$ cat src/rtl/shift_sequencer_pkg.sv
// Shared datapath constants for the shift sequencer: default width,
// sequencer state encoding and the single-step shift direction codes.
package shift_sequencer_pkg;

   localparam int DEFAULT_WIDTH = 16;

   typedef enum logic [1:0] {
      ST_IDLE  = 2'd0,
      ST_SHIFT = 2'd1,
      ST_DONE  = 2'd2
   } seq_state_t;

   // Direction is carried as a signed step: +1 moves bits up, -1 moves them down.
   localparam logic signed [1:0] DIR_LEFT  = 2'sb01;
   localparam logic signed [1:0] DIR_RIGHT = 2'sb11;

endpackage

$ cat src/rtl/shift_sequencer_if.sv
// Request/response bundle between a requester and the shift sequencer.
interface shift_sequencer_if #(
   parameter int WIDTH = shift_sequencer_pkg::DEFAULT_WIDTH
);
   logic             start;
   logic [WIDTH-1:0] src;
   logic [WIDTH-1:0] shiftAmount;
   logic             shiftType;
   logic             busy;
   logic             done;
   logic [WIDTH-1:0] result;

   modport master (
      output start, src, shiftAmount, shiftType,
      input  busy, done, result
   );

   modport slave (
      input  start, src, shiftAmount, shiftType,
      output busy, done, result
   );
endinterface

$ cat src/rtl/shift_sequencer_shifter.sv
// Single-bit shifter: moves src one place left or right. Right shifts fill
// the vacated MSB with zero (logical) or with the current MSB (arithmetic);
// left shifts always fill the LSB with zero.
module shift_sequencer_shifter
   import shift_sequencer_pkg::*;
#(
   parameter int WIDTH = DEFAULT_WIDTH
) (
   input  logic [WIDTH-1:0]  src,
   input  logic signed [1:0] shiftDirection,
   input  logic              shiftType,
   output logic [WIDTH-1:0]  dst
);

   logic move_left;
   logic fill_msb;

   assign move_left = (shiftDirection == DIR_LEFT);
   assign fill_msb  = shiftType ? 1'b0 : src[WIDTH-1];

   genvar gi;
   generate
      // Each output bit picks its lower or upper neighbour depending on direction.
      for (gi = 0; gi < WIDTH; gi++) begin : g_bit
         logic from_lo;
         logic from_hi;
         if (gi == 0) begin : g_lo_edge
            assign from_lo = 1'b0;
         end else begin : g_lo_mid
            assign from_lo = src[gi-1];
         end
         if (gi == WIDTH - 1) begin : g_hi_edge
            assign from_hi = fill_msb;
         end else begin : g_hi_mid
            assign from_hi = src[gi+1];
         end
         assign dst[gi] = move_left ? from_lo : from_hi;
      end
   endgenerate

endmodule

$ cat src/rtl/shift_sequencer.sv
// Multi-cycle shifter: accepts a signed shift count, saturates its magnitude
// to WIDTH and applies it one bit per clock through the single-bit shifter.
module shift_sequencer
   import shift_sequencer_pkg::*;
#(
   parameter int WIDTH = DEFAULT_WIDTH
) (
   input logic              clk,
   input logic              reset,
   shift_sequencer_if.slave bus
);

   localparam int CNT_W = $clog2(WIDTH + 1);

   seq_state_t        state_reg, state_next;
   logic [WIDTH-1:0]  acc_reg, acc_next;
   logic [CNT_W-1:0]  count_reg, count_next;
   logic              type_reg, type_next;
   logic              right_reg, right_next;
   logic [WIDTH-1:0]  result_reg, result_next;
   logic              busy_reg;
   logic              done_reg;

   logic [WIDTH:0]    amt_ext;
   logic [WIDTH:0]    amt_mag;
   logic [CNT_W-1:0]  amt_count;
   logic signed [1:0] dir;
   logic [WIDTH-1:0]  shifted;

   // Magnitude is formed one bit wider than the operand so the most negative
   // count has a representable absolute value before saturation.
   assign amt_ext   = {bus.shiftAmount[WIDTH-1], bus.shiftAmount};
   assign amt_mag   = amt_ext[WIDTH] ? (~amt_ext + (WIDTH+1)'(1)) : amt_ext;
   assign amt_count = (amt_mag > (WIDTH+1)'(WIDTH)) ? CNT_W'(WIDTH)
                                                    : amt_mag[CNT_W-1:0];

   assign dir = right_reg ? DIR_RIGHT : DIR_LEFT;

   shift_sequencer_shifter #(
      .WIDTH (WIDTH)
   ) u_shifter (
      .src            (acc_reg),
      .shiftDirection (dir),
      .shiftType      (type_reg),
      .dst            (shifted)
   );

   // Next-state and datapath selection for the IDLE/SHIFT/DONE sequence.
   always_comb begin
      state_next  = state_reg;
      acc_next    = acc_reg;
      count_next  = count_reg;
      type_next   = type_reg;
      right_next  = right_reg;
      result_next = result_reg;
      case (state_reg)
         ST_IDLE: begin
            if (bus.start) begin
               acc_next   = bus.src;
               type_next  = bus.shiftType;
               right_next = bus.shiftAmount[WIDTH-1];
               count_next = amt_count;
               if (amt_count == '0) begin
                  state_next  = ST_DONE;
                  result_next = bus.src;
               end else begin
                  state_next = ST_SHIFT;
               end
            end
         end
         ST_SHIFT: begin
            acc_next   = shifted;
            count_next = count_reg - CNT_W'(1);
            if (count_reg == CNT_W'(1)) begin
               state_next  = ST_DONE;
               result_next = shifted;
            end
         end
         ST_DONE: begin
            state_next = ST_IDLE;
         end
         default: begin
            state_next = ST_IDLE;
         end
      endcase
   end

   // State registers; busy/done are registered from the next state so they
   // line up with the state they describe.
   always_ff @(posedge clk) begin
      if (reset) begin
         state_reg  <= ST_IDLE;
         acc_reg    <= '0;
         count_reg  <= '0;
         type_reg   <= 1'b0;
         right_reg  <= 1'b0;
         result_reg <= '0;
         busy_reg   <= 1'b0;
         done_reg   <= 1'b0;
      end else begin
         state_reg  <= state_next;
         acc_reg    <= acc_next;
         count_reg  <= count_next;
         type_reg   <= type_next;
         right_reg  <= right_next;
         result_reg <= result_next;
         busy_reg   <= (state_next != ST_IDLE);
         done_reg   <= (state_next == ST_DONE);
      end
   end

   assign bus.busy   = busy_reg;
   assign bus.done   = done_reg;
   assign bus.result = result_reg;

endmodule

$ cat src/flat_wrapper.sv
// flat-port wrapper written by rule: the top's interface ports become plain ports
module shift_sequencer_flat import shift_sequencer_pkg::*;
#(
   parameter int WIDTH = DEFAULT_WIDTH
)
  (clk, reset, bus_start, bus_src, bus_shiftAmount, bus_shiftType, bus_busy, bus_done, bus_result);
  shift_sequencer_if #(.WIDTH(WIDTH)) bus_i ();
  input logic clk;
  input logic reset;
  input wire logic [$bits(bus_i.start)-1:0] bus_start;
  input wire logic [$bits(bus_i.src)-1:0] bus_src;
  input wire logic [$bits(bus_i.shiftAmount)-1:0] bus_shiftAmount;
  input wire logic [$bits(bus_i.shiftType)-1:0] bus_shiftType;
  output wire logic [$bits(bus_i.busy)-1:0] bus_busy;
  output wire logic [$bits(bus_i.done)-1:0] bus_done;
  output wire logic [$bits(bus_i.result)-1:0] bus_result;
  assign bus_i.start = bus_start;
  assign bus_i.src = bus_src;
  assign bus_i.shiftAmount = bus_shiftAmount;
  assign bus_i.shiftType = bus_shiftType;
  assign bus_busy = bus_i.busy;
  assign bus_done = bus_i.done;
  assign bus_result = bus_i.result;
  shift_sequencer #(.WIDTH(WIDTH)) u_core (.clk(clk), .reset(reset), .bus(bus_i));
endmodule
$ cat config.mk
export PLATFORM = ihp-sg13g2
export DESIGN_NAME = shift_sequencer_flat
export DESIGN_NICKNAME = d
export VERILOG_FILES = /design/src/rtl/shift_sequencer_pkg.sv /design/src/rtl/shift_sequencer_if.sv /design/src/rtl/shift_sequencer_shifter.sv /design/src/rtl/shift_sequencer.sv /design/src/flat_wrapper.sv
export SDC_FILE = /design/constraint.sdc
export NUM_CORES = 1
export LEC_CHECK = 0
export BUFFER_PORTS_ARGS = -buffer_cell sg13g2_buf_2
export CORE_MARGIN = 17
export CORE_UTILIZATION = 51
export CTS_CLUSTER_SIZE = 6
export DETAILED_ROUTE_END_ITERATION = 8
export GPL_ROUTABILITY_DRIVEN = 0
export HOLD_SLACK_MARGIN = 0.1
export PLACE_DENSITY = 0.78
export SLEW_MARGIN = 20
export SYNTH_ARGS = -nofsm -noshare
export SYNTH_HDL_FRONTEND = slang
export SYNTH_HIERARCHICAL = 1
export SYNTH_SLANG_ARGS = --single-unit
$ cat constraint.sdc
create_clock -name clk -period 1.11 [get_ports clk]
set_clock_uncertainty 0.05 [all_clocks]
set_input_delay 0.0555 -clock clk [delete_from_list [all_inputs] [get_ports clk]]
set_output_delay 0.0555 -clock clk [all_outputs]
set_load 0.05 [all_outputs]
==> reports/metrics.csv <==
stage;metric;value;unit
run_status;status;complete, but fails checks;
run_status;violations;setup timing;
sta;post-route-min-period;1.13;ns
cells_and_area;n_antenna_cell;0;
die;die_area;0.0175;mm²
setup_path;crit_path_max_fanout;6;
global_routing;top_usage_layer;Metal2;
routing;drt_iter0_markers;122;
global_routing;grt_pass1_wl;16100;µm
synth;avgSynthCellArea;16.6;µm²
sta;tightest_slew;0.204;ns
routing;vias_per_cell;5.31;
power_and_ir_drop;fin_total_pwr;3.56;mW
sta;final.period_utilization;102;%
synth;synth_area_leaders;dfrbpq_1 (42%), mux2_1 (13%), nor2_1 (6.3%);
cells_and_area;area_delta_synth_final;34.6;%
routing;antenna_left;0;
sta;rsz0062_at_grt;yes;
synth;synth_cell_types;34;
sta;hold_viol;0;
die;die_width;132;µm
routing;wl_per_cell;21.2;µm
synth;syn_area;0.00492;mm²
cells_and_area;final_cells;478;
synth;yosysTopAreaCell;dfrbpq_1;
sta;hold_ws;0.117;ns
clock_network;numCtsBuffers;9;
place;place_inst;436;
global_routing;grtUsagemetal3;11.8;%
cells_and_area;layout_common_cells;buf_2 (59), buf_1 (57), tiehi (43), nor2_1 (42), dfrbpq_1 (38);
global_routing;track_usage;8.14;%
job;drv_cap;0;
clock_network;clk_path_buf_depth;2;
sta;setup_slack;-0.0200;ns
synth;synthCells;296;
routing;wl;10100;µm
global_routing;grtUsagemetal4;0.590;%
routing;dr.pass1.iters;4;
clock_network;cts_htree_levels;3;
synth;synth_top_area_share;41.8;%
cells_and_area;layout.nets;510;
sta;slew_headroom;91.9;%
setup_path;cp.arrival;1.20;ns
global_routing;grt-ovfl-total;0;
sta;setup_viol;10;
setup_path;crit_required;1.18;ns
routing;vias;2538;
setup_path;start_kind;flip-flop;
clock_network;path_clk_slew;0.05;ns
global_routing;metal2_usage;21.5;%
setup_path;r2r-start;u_core/count_reg[4]$_SDFFE_PP0P_;
clock_network;cts_root_buf;buf_4;
global_routing;grt_max_degree;9;
die;dieHeight;132;µm
cells_and_area;drive_above_1_share;22.2;%
clock_network;clk_latency;0.24;ns
die;fp-row-count;25;
sta;finalMaxSlewViolations;0;
place;port_buffers;53;
die;io_pins;54;
place;dpl.hpwl;7620;µm
power_and_ir_drop;leakagePower;205;nW
global_routing;antenna_found_initial;0;
hold_path;whs_path_depth;4;
hold_path;hold_class;in2reg;
setup_path;r2r_slack;-0.02;ns
clock_network;cts_tree;done;
die;tap_cells;0;
sta;drv_fanout;0;
die;initial_core_util;53.2;%
global_routing;grt_pass1_vias;2629;
setup_path;critical_path_class;reg2reg;
die;core-area;0.00925;mm²
setup_path;end_kind;flip-flop;
setup_path;reg2regPathDepth;5;
synth;ys_ff_latch;42;
hold_path;holdPathEnd;u_core/acc_reg[15]$_SDFFE_PP0P_;
synth;synth-warning-count;5;
place;place_ws;-0.249;ns
power_and_ir_drop;vdd_drop_max;6.85;mV
clock_network;cts.sink_count;42;
power_and_ir_drop;pwr_density_cell;537;mW/mm²
cells_and_area;final_common_cell;buf_2;
setup_path;reg2reg_to;u_core/bus.result[3]$_SDFFE_PP0P_;
synth;yosysSeqAreaShare;41.8;%
sta;max_freq;885;MHz
cells_and_area;final_util;71.6;%
hold_path;worstHoldStart;bus_src[15];
routing;drc;0;
==> logic make-up (layout without fill, tap and decap cells) <==
group | after synthesis | after routing | share of synthesized area [%]
xor gates and xnor gates | 3 | 3 | 0.885
other | 1 | 43 | 0.147
DFF | 42 | 42 | 41.8
and+or+nand+nor | 153 | 153 | 28.0
buffers and inverters | 21 | 161 | 5.20
muxes | 48 | 48 | 18.2
AOI/OAI and AO/OA | 28 | 28 | 5.75
==> final cells by class <==
| cell class | instances | area, µm² |
|---|---|---|
| clock buffer | 9 | 131 |
| clock inverter | 6 | 32.7 |
| fill | 457 | 2630 |
| inverter | 3 | 16.3 |
| multi-input combinational | 232 | 2650 |
| sequential | 42 | 2060 |
| tie | 43 | 312 |
| timing repair buffer | 143 | 1420 |
==> Yosys cell counts <==
cell type / number
nor4_2: 1
or2_1: 2
a21oi_1: 9
mux2_1: 34
or3_2: 1
a22oi_1: 1
or4_2: 1
o21ai_1: 12
buf_8: 2
xnor2_1: 2
nand2b_2: 1
xor2_1: 1
buf_16: 2
inv_1: 3
nor2b_1: 22
and4_1: 2
nand3_1: 4
nor2_1: 43
nor4_1: 5
nand2b_1: 5
or2_2: 1
a21o_1: 3
nand2_1: 11
tiehi: 1
buf_1: 14
a221oi_1: 3
nor3_1: 26
mux2_2: 14
nand3b_1: 2
or3_1: 3
or4_1: 2
dfrbpq_1: 42
nand4_1: 3
and2_1: 18
==> stage by stage <==
stage	TNS [ns]	area (µm²)
after floorplan	-1.23	5240
after global placement	-3.29	6010
after detailed placement	-4.38	6010
after CTS	-0.00771	6570
after global routing	-0.650	6620
final	-0.131	6620
==> how the worst max path moves through the flow <==
stage / startpoint / endpoint / slack, ns / depth (start not counted)
finish: u_core/count_reg[4]$_SDFFE_PP0P_ / u_core/bus.result[3]$_SDFFE_PP0P_ / -0.02 / 5
floorplan: bus_shiftAmount[0] / u_core/bus.result[10]$_SDFFE_PP0P_ / -0.09 / 7
CTS: u_core/count_reg[4]$_SDFFE_PP0P_ / u_core/bus.result[3]$_SDFFE_PP0P_ / -0.004 / 5
global route: u_core/count_reg[4]$_SDFFE_PP0P_ / u_core/bus.result[8]$_SDFFE_PP0P_ / -0.05 / 5
global placement: bus_shiftAmount[0] / u_core/count_reg[1]$_SDFFE_PP0P_ / -0.18 / 7
detailed placement: bus_shiftAmount[0] / u_core/count_reg[2]$_SDFFE_PP0P_ / -0.25 / 7
==> power breakdown <==
| group | switching, mW | total [mW] | internal (mW) |
|---|---|---|---|
| clock network | 0.373 | 0.687 | 0.314 |
| logic | 0.309 | 0.666 | 0.357 |
| registers | 0.0438 | 2.21 | 2.16 |
==> worst max-delay path, stage by stage (launching register included) <==
cell      delay, ns
dfrbpq_2       0.19
nor4_2         0.19
nand3_1        0.12
a21o_2         0.19
buf_4          0.12
mux2_2         0.14
==> metal layers <==
layer / vias up / wire [µm]
Metal5: - / 0
Metal2: 1087 / 5570
Metal3: 74 / 4100
Metal1: 1377 / -
Metal4: 0 / 464
==> timing repair <==
item                                    4_1_cts  5_1_grt
gates resized for setup                       9        8
hold endpoints to repair                     22        0
hold buffers                                 20        0
pin swaps                                     3        3
setup buffers                                 3        4
endpoints found under the setup margin       18       38
Power figures use the tool's default switching activity.
